This design was run with modified .lib files in place of the original ASAP7 PDK's. Gate delays, capacitances and power were changed (see the excerpt below), so these are not the results of the original ASAP7. The PDK's .lef, .gds and wire RC files are unchanged.

--- src/rtl/pipelined_addsub.sv ---
// Pipelined two's-complement adder/subtractor: WIDTH-bit add split into STAGE_W-bit slices, one register stage per slice.
// Optional signed saturation of s on overflow when PIPELINED_ADDSUB_SAT_EN is defined.
module pipelined_addsub #(
    parameter int WIDTH   = 32,
    parameter int STAGE_W = 16
) (
    input  logic                    clk,
    input  logic                    rst_n,
    input  logic                    in_valid,
    output logic                    in_ready,
    input  logic signed [WIDTH-1:0] a,
    input  logic signed [WIDTH-1:0] b,
    input  logic                    cin,
    input  logic                    sign,
    input  logic                    comp_e,
    output logic                    out_valid,
    input  logic                    out_ready,
    output logic signed [WIDTH-1:0] s,
    output logic                    cout,
    output logic                    cout_1,
    output logic                    ovf
);
    localparam int NSTG = WIDTH / STAGE_W;

    logic             en;
    logic             accept;
    logic [WIDTH-1:0] xb_in;
    logic             c0;

    // The whole pipe freezes only when a finished result is waiting on the consumer.
    assign en       = !(out_valid && !out_ready);
    assign in_ready = en;
    assign accept   = in_valid && en;
    assign xb_in    = b ^ {WIDTH{sign}};
    assign c0       = comp_e ? sign : cin;

`ifdef PIPELINED_ADDSUB_SAT_EN
    function automatic logic [WIDTH-1:0] sat_result(input logic [WIDTH-1:0] raw,
                                                    input logic             v,
                                                    input logic             amsb);
        if (v)
            return amsb ? {1'b1, {(WIDTH-1){1'b0}}} : {1'b0, {(WIDTH-1){1'b1}}};
        return raw;
    endfunction
`endif

    for (genvar k = 0; k < NSTG; k++) begin : g_stg
        localparam int LO = k * STAGE_W;
        localparam int UP = LO + STAGE_W;

        logic [STAGE_W-1:0] a_sl;
        logic [STAGE_W-1:0] b_sl;
        logic               c_in;
        logic               v_in;
        logic [UP-1:0]      sum_d;
        logic [STAGE_W:0]   add;
        logic               vld_p;
        logic               cy_p;
        logic [UP-1:0]      sum_p;

        // Stage boundary: slice k of the operands enters from the inputs or the previous stage's skew registers.
        if (k == 0) begin : g_src
            assign a_sl  = a[STAGE_W-1:0];
            assign b_sl  = xb_in[STAGE_W-1:0];
            assign c_in  = c0;
            assign v_in  = accept;
            assign sum_d = add[STAGE_W-1:0];
        end else begin : g_src
            assign a_sl  = g_stg[k-1].g_hi.a_hi_p[STAGE_W-1:0];
            assign b_sl  = g_stg[k-1].g_hi.xb_hi_p[STAGE_W-1:0];
            assign c_in  = g_stg[k-1].cy_p;
            assign v_in  = g_stg[k-1].vld_p;
            assign sum_d = {add[STAGE_W-1:0], g_stg[k-1].sum_p};
        end

        assign add = {1'b0, a_sl} + {1'b0, b_sl} + {{STAGE_W{1'b0}}, c_in};

        always_ff @(posedge clk or negedge rst_n) begin
            if (!rst_n)
                vld_p <= 1'b0;
            else if (en)
                vld_p <= v_in;
        end

        if (k < NSTG - 1) begin : g_hi
            logic [WIDTH-UP-1:0] a_hi_d;
            logic [WIDTH-UP-1:0] xb_hi_d;
            logic [WIDTH-UP-1:0] a_hi_p;
            logic [WIDTH-UP-1:0] xb_hi_p;

            if (k == 0) begin : g_hsrc
                assign a_hi_d  = a[WIDTH-1:UP];
                assign xb_hi_d = xb_in[WIDTH-1:UP];
            end else begin : g_hsrc
                assign a_hi_d  = g_stg[k-1].g_hi.a_hi_p[WIDTH-LO-1:STAGE_W];
                assign xb_hi_d = g_stg[k-1].g_hi.xb_hi_p[WIDTH-LO-1:STAGE_W];
            end

            always_ff @(posedge clk) begin
                if (en) begin
                    a_hi_p  <= a_hi_d;
                    xb_hi_p <= xb_hi_d;
                    sum_p   <= sum_d;
                    cy_p    <= add[STAGE_W];
                end
            end
        end else begin : g_last
            logic c1_d;
            logic c1_p;
`ifdef PIPELINED_ADDSUB_SAT_EN
            logic amsb_p;
`endif
            // Carry into the MSB recovered from the MSB sum bit and its two operand bits.
            assign c1_d = add[STAGE_W-1] ^ a_sl[STAGE_W-1] ^ b_sl[STAGE_W-1];

            always_ff @(posedge clk or negedge rst_n) begin
                if (!rst_n) begin
                    sum_p  <= '0;
                    cy_p   <= 1'b0;
                    c1_p   <= 1'b0;
`ifdef PIPELINED_ADDSUB_SAT_EN
                    amsb_p <= 1'b0;
`endif
                end else if (en) begin
                    sum_p  <= sum_d;
                    cy_p   <= add[STAGE_W];
                    c1_p   <= c1_d;
`ifdef PIPELINED_ADDSUB_SAT_EN
                    amsb_p <= a_sl[STAGE_W-1];
`endif
                end
            end
        end
    end

    assign out_valid = g_stg[NSTG-1].vld_p;
    assign cout      = g_stg[NSTG-1].cy_p;
    assign cout_1    = g_stg[NSTG-1].g_last.c1_p;
    assign ovf       = cout ^ cout_1;
`ifdef PIPELINED_ADDSUB_SAT_EN
    assign s = sat_result(g_stg[NSTG-1].sum_p, ovf, g_stg[NSTG-1].g_last.amsb_p);
`else
    assign s = g_stg[NSTG-1].sum_p;
`endif

endmodule

--- config.mk ---
export PLATFORM = asap7
export DESIGN_NAME = pipelined_addsub
export DESIGN_NICKNAME = d
export VERILOG_FILES = /design/src/rtl/pipelined_addsub.sv
export SDC_FILE = /design/constraint.sdc
export NUM_CORES = 1
export LEC_CHECK = 0
export BUFFER_PORTS_ARGS = -buffer_cell BUFx2_ASAP7_75t_R
export CELL_PAD_IN_SITES_DETAIL_PLACEMENT = 1
export CELL_PAD_IN_SITES_GLOBAL_PLACEMENT = 1
export CORE_UTILIZATION = 42
export CORNER = WC
export CTS_CLUSTER_SIZE = 12
export DETAILED_ROUTE_END_ITERATION = 12
export HOLD_SLACK_MARGIN = 8.0
export PLACE_DENSITY = 0.92
export SLEW_MARGIN = 15
export SYNTH_ARGS = -nofsm -noshare
export SYNTH_HDL_FRONTEND = slang
export SYNTH_SLANG_ARGS = --single-unit
export WC_NLDM_LIB_FILES = /design/modified/asap7sc7p5t_AO_RVT_SS_nldm_211120.lib /design/modified/asap7sc7p5t_INVBUF_RVT_SS_nldm_220122.lib /design/modified/asap7sc7p5t_OA_RVT_SS_nldm_211120.lib /design/modified/asap7sc7p5t_SIMPLE_RVT_SS_nldm_211120.lib /design/modified/asap7sc7p5t_SEQ_RVT_SS_nldm_220123.lib
--- constraint.sdc ---
# times in ps, capacitances in fF
create_clock -name clk -period 580 [get_ports clk]
set_input_delay 0 -clock clk [delete_from_list [all_inputs] [get_ports clk]]
set_output_delay 0 -clock clk [all_outputs]
set_load 2 [all_outputs]
--- asap7_excerpts/config.mk ---
# Some lines of asap7/config.mk
# A value set with ?= is a default, which the design's own settings replace.
export DONT_USE_CELLS          = *x1p*_ASAP7* *xp*_ASAP7*
export DONT_USE_CELLS          += SDF* ICG*
export PLACE_DENSITY ?= 0.60
export MIN_ROUTING_LAYER       ?= M2
export MIN_CLK_ROUTING_LAYER   ?= M4
export MAX_ROUTING_LAYER       ?= M7
--- asap7_excerpts/tech.lef ---
# Some lines of asap7/lef/asap7_tech_1x_201209.lef
LAYER M1
  TYPE ROUTING ;
  DIRECTION VERTICAL ;
  PITCH 0.036 ;
  WIDTH 0.018 ;
END M1
LAYER M2
  TYPE ROUTING ;
  DIRECTION HORIZONTAL ;
  WIDTH 0.018 ;
  PITCH 0.045 0.036 ;
END M2
LAYER M3
  TYPE ROUTING ;
  DIRECTION VERTICAL ;
  PITCH 0.036 ;
  WIDTH 0.018 ;
END M3
LAYER M4
  TYPE ROUTING ;
  DIRECTION HORIZONTAL ;
  PITCH 0.048 ;
  WIDTH 0.024 ;
END M4
LAYER M5
  TYPE ROUTING ;
  DIRECTION VERTICAL ;
  PITCH 0.048 ;
  WIDTH 0.024 ;
END M5
LAYER M6
  TYPE ROUTING ;
  DIRECTION HORIZONTAL ;
  PITCH 0.064 ;
  WIDTH 0.032 ;
END M6
LAYER M7
  TYPE ROUTING ;
  DIRECTION VERTICAL ;
  PITCH 0.064 ;
  WIDTH 0.032 ;
  TYPE ROUTING ;
  DIRECTION VERTICAL ;
END M7
# Some lines of asap7/lef/asap7sc7p5t_28_R_1x_220121a.lef
SITE asap7sc7p5t
  CLASS CORE ;
  SIZE 0.054 BY 0.270 ;
END asap7sc7p5t
--- asap7_excerpts/setRC.tcl ---
# Some lines of asap7/setRC.tcl
# kohm/um and fF/um, for estimates until the routed wires are extracted.
set_layer_rc -layer M2 -resistance 4.62311E-02 -capacitance 1.84542E-01
set_layer_rc -layer M3 -resistance 3.63251E-02 -capacitance 1.53955E-01
set_layer_rc -layer M4 -resistance 2.03083E-02 -capacitance 1.89434E-01
set_layer_rc -layer M5 -resistance 1.93005E-02 -capacitance 1.71593E-01
set_layer_rc -layer M6 -resistance 1.18619E-02 -capacitance 1.76146E-01
set_layer_rc -layer M7 -resistance 1.25311E-02 -capacitance 1.47030E-01
set_wire_rc -signal -resistance 3.23151E-02 -capacitance 1.73323E-01
set_wire_rc -clock -resistance 5.13971E-02 -capacitance 1.44549E-01
--- asap7_excerpts/modified/cells.lib ---
/* modified .lib (not the original values) */
/* Excerpt of the modified library that the flow read. It holds, for a selection of cell families,
   the type with the most instances after synthesis of the first run. It also covers part of the
   worst setup path after layout of the first run. Some of that path's arcs have their delay table,
   with only the index points near the path's slews and loads. Where several tables fit an arc's
   edges, the slowest sets its delay; tables that set no delay on this path are left out. Further
   tables are examples, with their first few index points only. Units and nominal conditions, the
   same in each file, are given once. Other cells, attributes and tables are omitted. */
/* /design/modified/asap7sc7p5t_AO_RVT_SS_nldm_211120.lib (modified) */
library (asap7sc7p5t_AO_RVT_SS_nldm_211120) {
  delay_model : table_lookup;
  capacitive_load_unit (1,ff);
  leakage_power_unit : "1pW";
  time_unit : "1ps";
  voltage_unit : "1V";
  nom_voltage : 0.63;
  lu_table_template (delay_template_7x7_x1) {
    variable_1 : input_net_transition;
    variable_2 : total_output_net_capacitance;
  }
  power_lut_template (power_template_7x7_x1) {
    variable_1 : input_transition_time;
    variable_2 : total_output_net_capacitance;
  }
  cell (AO21x1_ASAP7_75t_R) {
    area : 0.08748;
    leakage_power () {
      value : 1372.19;
    }
    pin (Y) {
      direction : output;
      function : "(A1 * A2) + (B)";
      timing () {
        related_pin : "A2";
        timing_sense : positive_unate;
        timing_type : combinational;
        cell_fall (delay_template_7x7_x1) {
          index_1 ("10, 20");
          index_2 ("0.72, 1.44, 2.88");
          values ( \
            "29.2171, 33.7111, 41.4389", \
            "32.0474, 36.5308, 44.2787" \
          );
        }
      }
      internal_power () {
        related_pin : "B";
        when : "(!A1 * !A2)";
        rise_power (power_template_7x7_x1) {
          index_1 ("5, 10");
          index_2 ("0.72, 1.44");
          values ( \
            "0.160181, 0.165435", \
            "0.155541, 0.160999" \
          );
        }
      }
    }
    pin (A1) {
      direction : input;
      capacitance : 0.499071;
      rise_capacitance : 0.499071;
      fall_capacitance : 0.491848;
    }
    pin (A2) {
      direction : input;
      capacitance : 0.512404;
      rise_capacitance : 0.512174;
      fall_capacitance : 0.512404;
    }
    pin (B) {
      direction : input;
      capacitance : 0.513267;
      rise_capacitance : 0.509581;
      fall_capacitance : 0.513267;
    }
  }
}
/* /design/modified/asap7sc7p5t_INVBUF_RVT_SS_nldm_220122.lib (modified) */
library (asap7sc7p5t_INVBUF_RVT_SS_nldm_211120) {
  lu_table_template (delay_template_7x7_x1) {
    variable_1 : input_net_transition;
    variable_2 : total_output_net_capacitance;
  }
  cell (BUFx2_ASAP7_75t_R) {
    area : 0.0729;
    leakage_power () {
      value : 1885.9;
    }
    pin (Y) {
      direction : output;
      function : "A";
      timing () {
        related_pin : "A";
        timing_sense : positive_unate;
        timing_type : combinational;
        cell_rise (delay_template_7x7_x1) {
          index_1 ("5, 10");
          index_2 ("1.44, 2.88, 5.76");
          values ( \
            "25.3834, 30.893, 40.94", \
            "27.3564, 32.8906, 42.8343" \
          );
        }
      }
    }
    pin (A) {
      direction : input;
      capacitance : 0.36468;
      rise_capacitance : 0.36468;
      fall_capacitance : 0.36459;
    }
  }
  cell (INVx1_ASAP7_75t_R) {
    area : 0.04374;
    leakage_power () {
      value : 707.158;
    }
    pin (Y) {
      direction : output;
      function : "!A";
      timing () {
        related_pin : "A";
        timing_sense : negative_unate;
        timing_type : combinational;
        cell_rise (delay_template_7x7_x1) {
          index_1 ("5, 10, 20, 40");
          index_2 ("0.72, 1.44, 2.88, 5.76");
          values ( \
            "10.4328, 15.3545, 25.0726, 44.4301", \
            "12.2908, 17.2464, 26.9757, 46.3056", \
            "15.9705, 21.0302, 30.7814, 50.0886", \
            "21.1761, 28.1675, 38.7511, 58.1141" \
          );
        }
      }
    }
    pin (A) {
      direction : input;
      capacitance : 0.457225;
      rise_capacitance : 0.457225;
      fall_capacitance : 0.456708;
    }
  }
}
/* /design/modified/asap7sc7p5t_OA_RVT_SS_nldm_211120.lib (modified) */
library (asap7sc7p5t_OA_RVT_SS_nldm_211120) {
  lu_table_template (delay_template_7x7_x1) {
    variable_1 : input_net_transition;
    variable_2 : total_output_net_capacitance;
  }
  cell (OA211x2_ASAP7_75t_R) {
    area : 0.11664;
    pin (Y) {
      direction : output;
      function : "(A1 * B * C) + (A2 * B * C)";
      timing () {
        related_pin : "A2";
        timing_sense : positive_unate;
        timing_type : combinational;
        cell_fall (delay_template_7x7_x1) {
          index_1 ("10, 20");
          index_2 ("1.44, 2.88");
          values ( \
            "33.0043, 37.0407", \
            "34.6188, 38.6456" \
          );
        }
      }
    }
    pin (A1) {
      direction : input;
      capacitance : 0.371065;
      rise_capacitance : 0.369044;
      fall_capacitance : 0.371065;
    }
    pin (A2) {
      direction : input;
      capacitance : 0.39475;
      rise_capacitance : 0.39475;
      fall_capacitance : 0.394381;
    }
    pin (B) {
      direction : input;
      capacitance : 0.299252;
      rise_capacitance : 0.299252;
      fall_capacitance : 0.295147;
    }
    pin (C) {
      direction : input;
      capacitance : 0.307628;
      rise_capacitance : 0.307628;
      fall_capacitance : 0.301981;
    }
  }
  cell (OA21x2_ASAP7_75t_R) {
    area : 0.10206;
    leakage_power () {
      value : 3993.09;
    }
    pin (Y) {
      direction : output;
      function : "(A1 * B) + (A2 * B)";
      timing () {
        related_pin : "A1";
        timing_sense : positive_unate;
        timing_type : combinational;
        cell_fall (delay_template_7x7_x1) {
          index_1 ("10, 20, 40");
          index_2 ("1.44, 2.88");
          values ( \
            "24.8112, 28.3036", \
            "26.3259, 29.8288", \
            "29.4584, 32.9382" \
          );
        }
      }
    }
    pin (A1) {
      direction : input;
      capacitance : 0.420664;
      rise_capacitance : 0.416831;
      fall_capacitance : 0.420664;
    }
    pin (A2) {
      direction : input;
      capacitance : 0.445198;
      rise_capacitance : 0.445198;
      fall_capacitance : 0.444559;
    }
    pin (B) {
      direction : input;
      capacitance : 0.435919;
      rise_capacitance : 0.435919;
      fall_capacitance : 0.430949;
    }
  }
}
/* /design/modified/asap7sc7p5t_SIMPLE_RVT_SS_nldm_211120.lib (modified) */
library (asap7sc7p5t_SIMPLE_RVT_SS_nldm_211120) {
  lu_table_template (delay_template_7x7_x1) {
    variable_1 : input_net_transition;
    variable_2 : total_output_net_capacitance;
  }
  power_lut_template (power_template_7x7_x1) {
    variable_1 : input_transition_time;
    variable_2 : total_output_net_capacitance;
  }
  cell (AND2x2_ASAP7_75t_R) {
    area : 0.08748;
    leakage_power () {
      value : 1964.86;
    }
    pin (Y) {
      direction : output;
      function : "(A * B)";
      timing () {
        related_pin : "A";
        timing_sense : positive_unate;
        timing_type : combinational;
        cell_rise (delay_template_7x7_x1) {
          index_1 ("5, 10");
          index_2 ("1.44, 2.88");
          values ( \
            "26.915, 32.3118", \
            "28.2713, 33.6654" \
          );
        }
      }
    }
    pin (A) {
      direction : input;
      capacitance : 0.434071;
      rise_capacitance : 0.434071;
      fall_capacitance : 0.424039;
    }
    pin (B) {
      direction : input;
      capacitance : 0.475676;
      rise_capacitance : 0.475191;
      fall_capacitance : 0.475676;
    }
  }
  cell (FAx1_ASAP7_75t_R) {
    area : 0.20412;
    pin (CON) {
      direction : output;
      function : "(!A * !B) + (!A * !CI) + (!B * !CI)";
      timing () {
        related_pin : "B";
        timing_sense : negative_unate;
        timing_type : combinational;
        when : "(A * !CI)";
        cell_fall (delay_template_7x7_x1) {
          index_1 ("40, 80");
          index_2 ("0.72, 1.44");
          values ( \
            "26.069, 31.2313", \
            "34.3998, 41.0007" \
          );
        }
      }
    }
    pin (SN) {
      direction : output;
      function : "(A * B * !CI) + (A * !B * CI) + (!A * B * CI) + (!A * !B * !CI)";
    }
    pin (A) {
      direction : input;
      capacitance : 1.26106;
      rise_capacitance : 1.26106;
      fall_capacitance : 1.25859;
    }
    pin (B) {
      direction : input;
      capacitance : 1.37983;
      rise_capacitance : 1.37906;
      fall_capacitance : 1.37983;
    }
    pin (CI) {
      direction : input;
      capacitance : 1.04707;
      rise_capacitance : 1.04363;
      fall_capacitance : 1.04707;
    }
  }
  cell (MAJx2_ASAP7_75t_R) {
    area : 0.13122;
    leakage_power () {
      value : 3551.66;
    }
    pin (Y) {
      direction : output;
      function : "(A * B) + (A * C) + (B * C)";
    }
    pin (A) {
      direction : input;
      capacitance : 0.41691;
      rise_capacitance : 0.416695;
      fall_capacitance : 0.41691;
    }
    pin (B) {
      direction : input;
      capacitance : 0.784672;
      rise_capacitance : 0.778373;
      fall_capacitance : 0.784672;
    }
    pin (C) {
      direction : input;
      capacitance : 0.661966;
      rise_capacitance : 0.661966;
      fall_capacitance : 0.660686;
    }
  }
  cell (NAND2x1_ASAP7_75t_R) {
    area : 0.08748;
    leakage_power () {
      value : 1060.7;
    }
    pin (Y) {
      direction : output;
      function : "(!A) + (!B)";
      timing () {
        related_pin : "A";
        timing_sense : negative_unate;
        timing_type : combinational;
        cell_rise (delay_template_7x7_x1) {
          index_1 ("5, 10");
          index_2 ("0.72, 1.44, 2.88");
          values ( \
            "9.35964, 12.3275, 18.138", \
            "10.3877, 13.381, 19.2157" \
          );
        }
      }
    }
    pin (A) {
      direction : input;
      capacitance : 0.924899;
      rise_capacitance : 0.924899;
      fall_capacitance : 0.89242;
    }
    pin (B) {
      direction : input;
      capacitance : 0.924444;
      rise_capacitance : 0.924352;
      fall_capacitance : 0.924444;
    }
  }
  cell (NOR2x1_ASAP7_75t_R) {
    area : 0.08748;
    leakage_power () {
      value : 2488.66;
    }
    pin (Y) {
      direction : output;
      function : "(!A * !B)";
      timing () {
        related_pin : "A";
        timing_sense : negative_unate;
        timing_type : combinational;
        cell_rise (delay_template_7x7_x1) {
          index_1 ("5, 10, 20");
          index_2 ("0.72, 1.44");
          values ( \
            "8.92461, 11.9007", \
            "9.96915, 12.9673", \
            "11.7774, 14.798" \
          );
        }
      }
    }
    pin (A) {
      direction : input;
      capacitance : 0.799174;
      rise_capacitance : 0.776128;
      fall_capacitance : 0.799174;
    }
    pin (B) {
      direction : input;
      capacitance : 0.812306;
      rise_capacitance : 0.812306;
      fall_capacitance : 0.810841;
    }
  }
  cell (OR3x1_ASAP7_75t_R) {
    area : 0.08748;
    leakage_power () {
      value : 2187.17;
    }
    pin (Y) {
      direction : output;
      function : "(A) + (B) + (C)";
      timing () {
        related_pin : "A";
        timing_sense : positive_unate;
        timing_type : combinational;
        cell_rise (delay_template_7x7_x1) {
          index_1 ("5, 10");
          index_2 ("0.72, 1.44");
          values ( \
            "14.6306, 18.3371", \
            "15.957, 19.6816" \
          );
        }
      }
    }
    pin (A) {
      direction : input;
      capacitance : 0.384425;
      rise_capacitance : 0.384425;
      fall_capacitance : 0.383907;
    }
    pin (B) {
      direction : input;
      capacitance : 0.357632;
      rise_capacitance : 0.353016;
      fall_capacitance : 0.357632;
    }
    pin (C) {
      direction : input;
      capacitance : 0.357997;
      rise_capacitance : 0.351743;
      fall_capacitance : 0.357997;
    }
  }
  cell (TIEHIx1_ASAP7_75t_R) {
    area : 0.04374;
    leakage_power () {
      value : 1.18495;
    }
    pin (H) {
      direction : output;
      function : "1";
    }
  }
  cell (XNOR2x2_ASAP7_75t_R) {
    area : 0.16038;
    leakage_power () {
      value : 4591.94;
    }
    pin (Y) {
      direction : output;
      function : "(A * B) + (!A * !B)";
      timing () {
        related_pin : "A";
        timing_sense : negative_unate;
        timing_type : combinational;
        when : "!B";
        cell_fall (delay_template_7x7_x1) {
          index_1 ("20, 40");
          index_2 ("1.44, 2.88");
          values ( \
            "36.9345, 40.6111", \
            "41.0018, 44.6695" \
          );
        }
      }
      internal_power () {
        related_pin : "B";
        when : "!A";
        rise_power (power_template_7x7_x1) {
          index_1 ("5, 10");
          index_2 ("1.44, 2.88");
          values ( \
            "0.4972, 0.504294", \
            "0.49265, 0.499595" \
          );
        }
      }
    }
    pin (A) {
      direction : input;
      capacitance : 0.75784;
      rise_capacitance : 0.757157;
      fall_capacitance : 0.75784;
    }
    pin (B) {
      direction : input;
      capacitance : 0.721384;
      rise_capacitance : 0.721384;
      fall_capacitance : 0.649864;
    }
  }
}
/* /design/modified/asap7sc7p5t_SEQ_RVT_SS_nldm_220123.lib (modified) */
library (asap7sc7p5t_SEQ_RVT_SS_nldm_220123) {
  lu_table_template (delay_template_7x7) {
    variable_1 : input_net_transition;
    variable_2 : total_output_net_capacitance;
  }
  power_lut_template (passive_power_template_7x1) {
    variable_1 : input_transition_time;
  }
  cell (DFFHQNx1_ASAP7_75t_R) {
    area : 0.2916;
    leakage_power () {
      value : 5887.21;
    }
    pin (QN) {
      direction : output;
      function : "IQN";
      timing () {
        related_pin : "CLK";
        timing_sense : non_unate;
        timing_type : rising_edge;
        cell_fall (delay_template_7x7) {
          index_1 ("10, 20, 40");
          index_2 ("0.72, 1.44, 2.88");
          values ( \
            "43.1613, 48.2267, 56.2122", \
            "45.3687, 50.4341, 58.4138", \
            "49.536, 54.599, 62.5805" \
          );
        }
      }
    }
    pin (CLK) {
      direction : input;
      capacitance : 0.343911;
      rise_capacitance : 0.343857;
      fall_capacitance : 0.343911;
      internal_power () {
        when : "(!D * !QN)";
        fall_power (passive_power_template_7x1) {
          index_1 ("5, 10");
          values ( \
            "0.528023, 0.525563" \
          );
        }
      }
    }
    pin (D) {
      direction : input;
      capacitance : 0.404039;
      rise_capacitance : 0.404039;
      fall_capacitance : 0.399366;
    }
    ff (IQN,IQNN) {
      clocked_on : "CLK";
      next_state : "!D";
    }
  }
}
The following results are with the modified .lib, not the original.
Use of the excerpt's cells after synthesis of the first run:

Cells by type
* AO21x1: count 82, area 7.173 µm²
* INVx1: count 71, area 3.106 µm²
* BUFx2: count 56, area 4.082 µm²
* DFFHQNx1: count 49, area 14.288 µm²
* XNOR2x2: count 49, area 7.859 µm²
* NOR2x1: count 46, area 4.024 µm²
* AND2x2: count 44, area 3.849 µm²
* NAND2x1: count 39, area 3.412 µm²
* OA21x2: count 35, area 3.572 µm²
* MAJx2: count 17, area 2.231 µm²
* OA211x2: count 13, area 1.516 µm²
* OR3x1: count 11, area 0.962 µm²
* FAx1: count 4, area 0.816 µm²
* TIEHIx1: count 1, area 0.044 µm²
* other types (30): count 187, area 34.234 µm²
* all cells: count 704, area 91.169 µm²

Worst setup path after layout of the first run, arc by arc:

With extracted wires. A load is pins plus wire; the timer also models wire resistance, so a delay can differ from the table's value at that load.

* path type: reg2reg
* clock arrival at the launching flip-flop: 90.7 ps

Arcs
* DFFHQNx1: timing arc CLK to QN, transitions rise to fall, wire delay to the input 0.0 ps, input transition 36.4 ps, fanout 1, load capacitance 0.50 fF, cell delay 47.2 ps
* INVx1: timing arc A to Y, transitions fall to rise, wire delay to the input 0.0 ps, input transition 16.5 ps, fanout 2, load capacitance 2.34 fF, cell delay 25.6 ps
* FAx1: timing arc B to CON, transitions rise to fall, wire delay to the input 0.5 ps, input transition 40.8 ps, fanout 2, load capacitance 1.42 fF, cell delay 31.3 ps
* INVx1: timing arc A to Y, transitions fall to rise, wire delay to the input 0.1 ps, input transition 36.7 ps, fanout 1, load capacitance 1.13 fF, cell delay 24.1 ps
* FAx1: timing arc CI to CON, transitions rise to fall, wire delay to the input 0.1 ps, input transition 28.0 ps, fanout 2, load capacitance 1.69 fF, cell delay 27.9 ps
* MAJx2: timing arc C to Y, transitions fall to fall, wire delay to the input 0.1 ps, input transition 39.9 ps, fanout 1, load capacitance 0.82 fF, cell delay 37.4 ps
* MAJx2: timing arc C to Y, transitions fall to fall, wire delay to the input 0.1 ps, input transition 12.2 ps, fanout 2, load capacitance 1.48 fF, cell delay 33.4 ps
* OA21x2: timing arc A1 to Y, transitions fall to fall, wire delay to the input 0.2 ps, input transition 14.8 ps, fanout 2, load capacitance 1.42 fF, cell delay 25.4 ps
* OA211x2: timing arc A2 to Y, transitions fall to fall, wire delay to the input 0.2 ps, input transition 11.6 ps, fanout 2, load capacitance 1.88 fF, cell delay 34.4 ps
* OAI22x1: timing arc B1 to Y, transitions fall to rise, wire delay to the input 0.3 ps, input transition 17.7 ps, fanout 3, load capacitance 2.68 fF, cell delay 21.9 ps
* AO21x1: timing arc A1 to Y, transitions rise to rise, wire delay to the input 0.5 ps, input transition 36.8 ps, fanout 2, load capacitance 1.46 fF, cell delay 36.5 ps
* XNOR2x2: timing arc A to Y, transitions rise to fall, wire delay to the input 0.1 ps, input transition 27.4 ps, fanout 1, load capacitance 0.93 fF, cell delay 37.1 ps
* AO21x1: timing arc A2 to Y, transitions fall to fall, wire delay to the input 0.1 ps, input transition 10.6 ps, fanout 1, load capacitance 1.31 fF, cell delay 33.0 ps

* arrival time: 508.3 ps
* required time: 668.3 ps
* slack: 160.0 ps

The following results are with the modified .lib, not the original.
==> impl_metrics.py, run 1 <==
metrics = {
    "setup_path": {
        "end_kind": "flip-flop",
        "max_stage_delay_ps": 47,
        "crit_buf_inv": 2,
        "cp-startpoint": "g_stg[0].g_hi.a_hi_p[0]",
        "worst_ep_arrival_time_ps": 508,
        "rr_endpoint": "s[30]",
        "start_kind": "flip-flop",
        "r2r_start": "g_stg[0].g_hi.a_hi_p[0]",
        "slowest_stage": "DFFHQNx1",
        "reg2reg_slack_ps": 160,
        "path_class": "reg2reg",
        "crit_path_max_fanout": 3,
        "cp_data_required_time_ps": 668,
        "crit_family": "compound AO/OA/AOI/OAI gates",
        "crit_chain": "INVx1, FAx1, INVx1, FAx1, MAJx2, MAJx2, OA21x2, OA211x2, OAI22x1, AO21x1, XNOR2x2, AO21x1",
        "r2r_cells": 12,
    },
    "logic_synthesis": {
        "synthFlopType": "DFFHQNx1",
        "synthTopCellsByCount": "AO21x1 (82), INVx1 (71), BUFx2 (56)",
        "synth_top_cell_by_area": "DFFHQNx1",
        "yosys.area.top_type_share_pct": 15.7,
        "synthCells": 704,
        "synthTopCellsByArea": "DFFHQNx1 (16%), DFFASRHQNx1 (15%), XNOR2x2 (8.6%), AO21x1 (7.9%), XOR2x2 (6.5%)",
        "ys_ff_latch": 85,
        "synthArstFlopShare_pct": 42.4,
        "yosysSeqAreaShare_pct": 30.6,
        "synthMostInstantiatedCell": "AO21x1",
        "yosysWarnings": 1,
        "synthesis.area_per_instance_um2": 0.130,
        "yosysUniqueCellTypes": 44,
        "syn-cell-area_um2": 91.2,
    },
    "clocking": {
        "numCtsBuffers": 9,
        "cts_setup_buffers": 0,
        "root_buffer": "BUFx4",
        "cts_resized": 0,
        "htreeDepth": 3,
        "cts_hold_buffers": 103,
        "insertion_delay_ps": 95,
        "cts.clk_slew.worst_paths_ps": 39,
        "tritoncts": "done",
        "clock_tree.buffer_depth": 2,
        "clock-sinks": 85,
    },
    "finish": {
        "seq_area_um2": 27.9,
        "fin_area_um2": 108,
        "multi_input_area_um2": 53.9,
        "area_delta_synth_final_pct": 18.4,
        "antennaDiodeCount": 0,
        "fin_cells": 1012,
        "drive_gt1_share_pct": 49.9,
        "finalNetCount": 974,
        "fin_util_pct": 50.4,
        "fillers": 1480,
    },
    "floorplan": {
        "die_y_um": 16.7,
        "rows": 54,
        "core_um2": 214,
        "die_area_um2": 280,
        "ios": 108,
        "start_util_pct": 42.6,
        "die_w_um": 16.7,
    },
    "place": {
        "place_hpwl_mm": 1.32,
        "place.gp.congestion": 0.557,
        "placed_cells": 888,
        "dpl-instance-area_um2": 98.3,
        "io_buffer_count": 107,
        "pre_cts_ws_ps": 139,
    },
    "sta": {
        "rsz0062_at_grt": "false",
        "timing.final.ws_setup_ps": 160,
        "fmax_ghz": 2.38,
        "tightest_slew_ps": 223,
        "holdWs_ps": 8.29,
        "fin_tns_setup_ps": 0,
        "finalClockSkew_ps": 8.30,
        "period_minus_slack_ps": 420,
        "max_slew_margin_pct": 30.4,
        "period_share_pct": 72.4,
        "setup_violations": 0,
        "hold_violations": 0,
        "drv_slew": 0,
    },
    "power": {
        "powerDensity_nw_per_um2": 6560,
        "power.total_uw": 708,
        "total_leakage_power_nw": 1450,
        "ir_drop_v": 0.00200,
    },
    "worst_hold_path": {
        "hold_end": "g_stg[0].sum_p[10]",
        "holdCritPathClass": "in2reg",
        "hp-start": "a[10]",
        "whs_path_depth": 5,
    },
    "grt": {
        "grtUsageTotal_pct": 8.62,
        "grt_pass1_vias": 6567,
        "grt_max_degree": 67,
        "grt_pass1_wl_mm": 3.19,
        "overflow": 0,
    },
    "detailed_routing": {
        "drc": 0,
        "ant_nets": 0,
        "drt-total-wl_mm": 1.99,
        "firstDrtPassIters": 4,
        "drt_iter0_markers": 133,
        "vias_per_cell": 6.53,
        "wire_per_inst_um": 1.96,
        "vias": 6611,
    },
    "job": {
        "maxCapViolCount": 0,
    },
    "run_status": {
        "status": "finished clean",
    },
}
-- sequential cells by signal, summed over array words and instances, names as in the netlist --
name	count
out_valid	1
g_stg.sum_p	16
g_stg.vld_p	1
cout	1
g_stg.g_hi.xb_hi_p	16
g_stg.cy_p	1
cout_1	1
g_stg.g_hi.a_hi_p	16
s	32
-- cells in the final DEF (no fill, tap or decap), types with 6 or more instances in the layout --
cell	Yosys	layout
AO221x1	14	14
OAI21x1	11	11
TIEHIx1	1	36
AOI21x1	7	7
BUFx2	56	215
NAND2x1	39	39
AO21x1	82	82
NOR2x1	46	46
OR2x2	8	8
OA211x2	13	13
MAJx2	17	17
OA21x2	35	35
AND3x1	14	14
XNOR2x2	49	49
OR3x1	11	11
XOR2x2	37	37
AND2x2	44	44
DFFASRHQNx1	36	36
DFFHQNx1	49	49
NAND3x1	6	6
INVx1	71	70
BUFx4	0	9
-- tightest hold or removal path, delay by kind of cell --
family	cells	cell delay [ps]
AO/OA/AOI/OAI	1	27
XOR/XNOR	3	61
buffers and inverters	1	28
-- final cells by class --
class / count / share of cell area (%)
Clock buffer: 10 / 0.918
Clock inverter: 6 / 0.729
Inverter: 72 / 2.98
Multi-Input combinational cell: 475 / 49.9
Sequential cell: 85 / 25.9
Tap cell: 108 / 2.92
Tie cell: 36 / 1.46
Timing Repair Buffer: 220 / 15.2
-- layer usage --
layer	wire [µm]	GRT usage, %	up-vias
M6	0	0	0
M3	1070	19.3	267
M5	63	2.10	0
M7	0	0	-
M4	119	1.70	71
M2	738	18.4	3639
M1	-	-	2634
-- where the power goes --
group | switching (mW) | leakage [nW] | internal [mW]
Clock | 0.0429 | 25.2 | 0.0448
Sequential | 0.0258 | 454 | 0.227
Combinational | 0.116 | 966 | 0.250
-- cell families after synthesis --
kind of cell | after synthesis | synth area share, %
AOI/OAI and AO/OA | 186 | 22.1
xor gates and xnor gates | 90 | 15.9
adders and majority gates | 21 | 3.34
buffers and inverters | 143 | 10.2
DFF | 85 | 30.6
other | 1 | 0.0480
and+or+nand+nor | 178 | 17.8
-- how the worst max path moves through the flow --
stage                         endpoint  cells past startpoint
floorplan           g_stg[0].sum_p[14]                     19
global placement    g_stg[0].sum_p[13]                     10
detailed placement  g_stg[0].sum_p[13]                     10
CTS                               cout                     12
global route                  in_ready                      4
finish                           s[30]                     12
Power figures use the tool's default switching activity.
==> inputs of run 2 (changes only) <==
ABC_AREA = 1   (was not set)
CORE_UTILIZATION = 45   (was 42)
PLACE_DENSITY = 0.94   (was 0.92)
clock period = 420 ps   (was 580 ps; I/O delays follow)
The following results are with the modified .lib, not the original.
==> impl_metrics.py, run 2 <==
metrics = {
    "logic_synthesis": {
        "synthMostInstantiatedCell": "NOR2x1",
        "synth_top_cell_by_area": "DFFHQNx1",
        "syn-cell-area_um2": 85.4,
        "synthFlopType": "DFFHQNx1",
        "yosysUniqueCellTypes": 31,
        "ys_ff_latch": 85,
        "synthArstFlopShare_pct": 42.4,
        "synthTopCellsByArea": "DFFHQNx1 (17%), DFFASRHQNx1 (16%), NOR2x1 (14%), XOR2x2 (14%), AO21x1 (6.8%)",
        "synthesis.area_per_instance_um2": 0.128,
        "yosys.area.top_type_share_pct": 16.7,
        "yosysWarnings": 1,
        "yosysSeqAreaShare_pct": 32.7,
        "synthTopCellsByCount": "NOR2x1 (133), INVx1 (87), XOR2x2 (72)",
        "synthCells": 668,
    },
    "place": {
        "io_buffer_count": 107,
        "dpl-instance-area_um2": 96.1,
        "place_hpwl_mm": 1.29,
        "place.gp.congestion": 0.541,
    },
    "detailed_routing": {
        "vias": 6580,
        "firstDrtPassIters": 4,
        "vias_per_cell": 6.16,
        "wire_per_inst_um": 2.09,
        "drc": 0,
        "drt_iter0_markers": 133,
        "ant_nets": 0,
        "drt-total-wl_mm": 2.23,
    },
    "setup_path": {
        "r2r_cells": 10,
        "max_stage_delay_ps": 88,
        "crit_chain": "NOR2x1, INVx5, BUFx6f, BUFx2",
        "end_kind": "output port",
        "crit_path_max_fanout": 29,
        "path_class": "reg2out",
        "start_kind": "flip-flop",
        "slowest_stage": "DFFASRHQNx1",
        "worst_ep_arrival_time_ps": 375,
        "cp_data_required_time_ps": 420,
    },
    "sta": {
        "finalClockSkew_ps": 6.23,
        "tightest_slew_ps": 221,
        "fin_tns_setup_ps": 0,
        "fmax_ghz": 2.66,
        "setup_violations": 0,
        "period_minus_slack_ps": 375,
        "period_share_pct": 89.3,
        "hold_violations": 0,
        "max_slew_margin_pct": 31.1,
        "drv_slew": 0,
        "rsz0062_at_grt": "false",
    },
    "floorplan": {
        "rows": 50,
        "start_util_pct": 46.1,
        "die_area_um2": 249,
        "die_y_um": 15.8,
        "core_um2": 185,
        "ios": 108,
        "die_w_um": 15.8,
    },
    "clocking": {
        "cts_resized": 0,
        "htreeDepth": 3,
        "numCtsBuffers": 9,
        "root_buffer": "BUFx4",
        "cts_setup_buffers": 0,
        "insertion_delay_ps": 96,
        "tritoncts": "done",
        "cts.clk_slew.worst_paths_ps": 39,
        "clock_tree.buffer_depth": 2,
        "clock-sinks": 85,
    },
    "worst_hold_path": {
        "holdCritPathClass": "in2async",
    },
    "finish": {
        "fin_area_um2": 110,
        "antennaDiodeCount": 0,
        "area_delta_synth_final_pct": 28.6,
        "drive_gt1_share_pct": 43.3,
        "largest_register_ffs": 32,
        "final_common_cell": "BUFx2",
        "final_cell_mix": "BUFx2 (269), NOR2x1 (133), INVx1 (87), XOR2x2 (72), AO21x1 (66)",
        "finalNetCount": 1038,
        "fillers": 1445,
    },
    "run_status": {
        "status": "finished clean",
    },
    "grt": {
        "grt_pass1_vias": 6832,
        "grtUsageTotal_pct": 11.2,
        "overflow": 0,
        "grt_pass1_wl_mm": 3.51,
        "grt_max_degree": 64,
    },
    "power": {
        "total_leakage_power_nw": 1530,
        "ir_drop_v": 0.00310,
        "powerDensity_nw_per_um2": 9470,
    },
    "job": {
        "maxCapViolCount": 0,
    },
}
## run 2: cell families (layout without fill, tap and decap cells)
logic type,count (synthesis),count (layout),synth area share (%)
simple gates,217,217,23.5
compound gates,148,148,17.6
buf+inv,120,385,7.79
xor+xnor,87,87,16.4
flops,85,85,32.7
fa+ha+maj,10,10,1.88
other cells,1,36,0.0512
## run 2: cell type report
class	count	area, µm²	area share (%)
clock buffers	11	1.15	1.05
clock inverters	5	0.729	0.664
inverters	94	4.26	3.88
multi-input cells	462	50.8	46.2
flip-flops and latches	85	27.9	25.4
well taps	100	2.92	2.66
tie cells	36	1.57	1.43
repair buffers	275	20.5	18.7
## run 2: critical path: cells and delay by family, from the launching register on
family                 cells  cell delay [ps]
flip-flops                 1               88
AND/OR/NAND/NOR            1               32
buffers and inverters      3              150
## run 2: worst paths after layout
check                                         from                       end  slack [ps]
setup / recovery                         out_valid                  in_ready          45
hold / removal                               rst_n                      s[3]          12
setup reg to reg           g_stg[0].g_hi.a_hi_p[0]                     s[30]          91
hold reg to reg                     g_stg[0].vld_p                 out_valid          45
max in group asynchronous                    rst_n                     s[16]         365
min in group clk                             b[16]  g_stg[0].g_hi.xb_hi_p[0]          14
## run 2: timing repair
action                                  in CTS  in global routing
endpoints found under the setup margin       0                  0
endpoints found under the hold margin       87                  1
hold buffers                               161                  1
## run 2: routing by layer
metal | wire [µm] | share of wire, % | global-route usage, % | up-vias
M7 | 0 | 0 | 0 | -
M6 | 0 | 0 | 0 | 0
M5 | 80 | 3.6 | 2.76 | 0
M4 | 119 | 5.3 | 2.46 | 73
M3 | 1250 | 56 | 26.8 | 265
M2 | 784 | 35 | 21.7 | 3639
M1 | - | - | - | 2603
## run 2: power by group
group          switching (mW)  internal [mW]  total, mW
sequential             0.0348          0.313      0.349
combinational           0.202          0.357      0.560
clock                  0.0615         0.0696      0.131
total                   0.299          0.740       1.04
## run 2: metrics by stage
| stage | power [mW] | setup WS [ps] | std cells | hold WS [ps] | utilization (%) |
|---|---|---|---|---|---|
| floorplan | 0.749 | 43.6 | 703 | -17.2 | - |
| global placement | 0.839 | 92.0 | 890 | 42.5 | 51.9 |
| detailed placement | 0.846 | 84.3 | 890 | 43.1 | 51.9 |
| CTS | 1.03 | 48.4 | 1067 | 9.50 | 59.3 |
| global route | 1.07 | 28.1 | 1068 | 8.18 | 59.3 |
| finish | 1.04 | 44.7 | 1068 | 11.9 | 59.3 |
==> inputs of run 3 (changes only) <==
GPL_TIMING_DRIVEN = 0   (was not set)
The following results are with the modified .lib, not the original.
==> impl_metrics.py, run 3 (synthesis results as in run 2) <==
metrics = {
    "run_status": {
        "status": "finished clean",
    },
    "sta": {
        "period_minus_slack_ps": 393,
        "tightest_slew_ps": 211,
        "max_slew_margin_pct": 34.2,
        "rsz0062_at_grt": "false",
        "period_share_pct": 93.5,
        "drv_slew": 0,
        "fmax_ghz": 2.55,
        "hold_violations": 0,
        "setup_violations": 0,
        "holdWs_ps": 10.8,
        "finalClockSkew_ps": 7.03,
        "fin_tns_setup_ps": 0,
    },
    "detailed_routing": {
        "drc": 0,
        "ant_nets": 0,
        "vias_per_cell": 6.22,
        "wire_per_inst_um": 2.10,
        "firstDrtPassIters": 4,
        "drt_iter0_markers": 66,
        "vias": 6685,
        "drt-total-wl_mm": 2.25,
    },
    "clocking": {
        "clock-sinks": 85,
        "clock_tree.buffer_depth": 2,
        "insertion_delay_ps": 94,
        "cts.clk_slew.worst_paths_ps": 41,
        "tritoncts": "done",
        "cts_setup_buffers": 0,
        "cts_hold_buffers": 150,
        "htreeDepth": 3,
        "cts_resized": 0,
        "numCtsBuffers": 9,
        "root_buffer": "BUFx4",
    },
    "floorplan": {
        "die_y_um": 15.8,
        "die_area_um2": 249,
        "start_util_pct": 46.1,
        "ios": 108,
        "core_um2": 185,
        "die_w_um": 15.8,
        "rows": 50,
    },
    "job": {
        "maxCapViolCount": 0,
    },
    "setup_path": {
        "slowest_stage": "DFFASRHQNx1",
        "crit_buf_inv": 4,
        "cp_data_required_time_ps": 420,
        "r2r_start": "out_valid",
        "max_stage_delay_ps": 68,
        "start_kind": "flip-flop",
        "cp-startpoint": "out_valid",
        "crit_top_cell": "BUFx2",
        "crit_family": "buffers and inverters",
        "crit_chain": "NOR2x1, INVx2, BUFx3, BUFx2, BUFx2",
        "path_class": "reg2out",
        "crit_path_max_fanout": 10,
        "worst_ep_arrival_time_ps": 393,
        "end_kind": "output port",
    },
    "place": {
        "io_buffer_count": 106,
        "place.gp.congestion": 0.552,
        "place_hpwl_mm": 1.37,
    },
    "finish": {
        "finalNetCount": 1045,
        "area_delta_synth_final_pct": 29.2,
        "largest_register_ffs": 32,
        "antennaDiodeCount": 0,
        "multi_input_area_um2": 50.8,
        "drive_gt1_share_pct": 43.7,
        "final_cell_mix": "BUFx2 (277), NOR2x1 (133), INVx1 (87), XOR2x2 (72), AO21x1 (66)",
        "fillers": 1424,
        "final_common_cell": "BUFx2",
        "seq_area_um2": 27.9,
    },
    "worst_hold_path": {
        "holdCritPathClass": "in2async",
    },
    "grt": {
        "top_usage_layer": "M3",
        "grt_pass1_wl_mm": 3.56,
        "grtUsageTotal_pct": 11.3,
        "grt_max_degree": 37,
        "grt_use_m4_pct": 2.35,
        "grt.m2_usage_pct": 22.9,
        "overflow": 0,
        "grt_pass1_vias": 6929,
        "m3_usage_pct": 26.4,
    },
    "power": {
        "ir_drop_v": 0.00307,
        "power.total_mw": 1.03,
        "total_leakage_power_nw": 1530,
        "powerDensity_nw_per_um2": 9370,
    },
}
[run 3: cell types whose count changed in the layout (fill, tap and decap cells not counted), sizes merged]
cell	change
BUF	+6
INV	+1
[run 3: worst min-delay path, cell delays in order]
cell and delay [ps]:
BUFx2 20, BUFx2 25, BUFx2 93
[run 3: final timing paths]
kind,endpoint,slack (ps),cells past startpoint
max in group asynchronous,s[15],364,3
hold reg to reg,out_valid,48,1
hold / removal,s[2],11,3
setup / recovery,in_ready,27,5
min in group clk,g_stg[0].g_hi.xb_hi_p[8],14,5
setup reg to reg,g_stg[0].g_hi.a_hi_p[6],75,7
[run 3: report_power, final]
part	switching [mW]	total (mW)	leakage (nW)	internal, mW
clock network	0.0599	0.124	25.8	0.0642
logic	0.206	0.564	1060	0.357
registers	0.0313	0.345	445	0.314
[run 3: layout make-up]
type,instances,area share (%)
Sequential cell,85,25.3
Buffer,26,2.21
Inverter,94,3.82
Tie cell,36,1.43
Timing Repair Buffer,256,16.9
Clock buffer,10,0.939
Multi-Input combinational cell,462,46.0
Tap cell,100,2.64
Clock inverter,6,0.701
[run 3: through the flow]
stage	setup slack (ps)	instance area, µm²	util [%]	cells
final	27.4	110	59.6	1075
after global routing	10.3	110	59.6	1075
after CTS	31.2	110	59.6	1075
after detailed placement	0.622	97.6	52.7	909
after global placement	6.60	97.6	52.7	909
after floorplan	43.6	86.9	-	703
[run 3: per-layer routing]
layer / routed length, µm / part of all wire (%)
M2: 799 / 35
M3: 1220 / 54
M4: 158 / 7.0
M5: 79 / 3.5
M6: 0 / 0
M7: 0 / 0
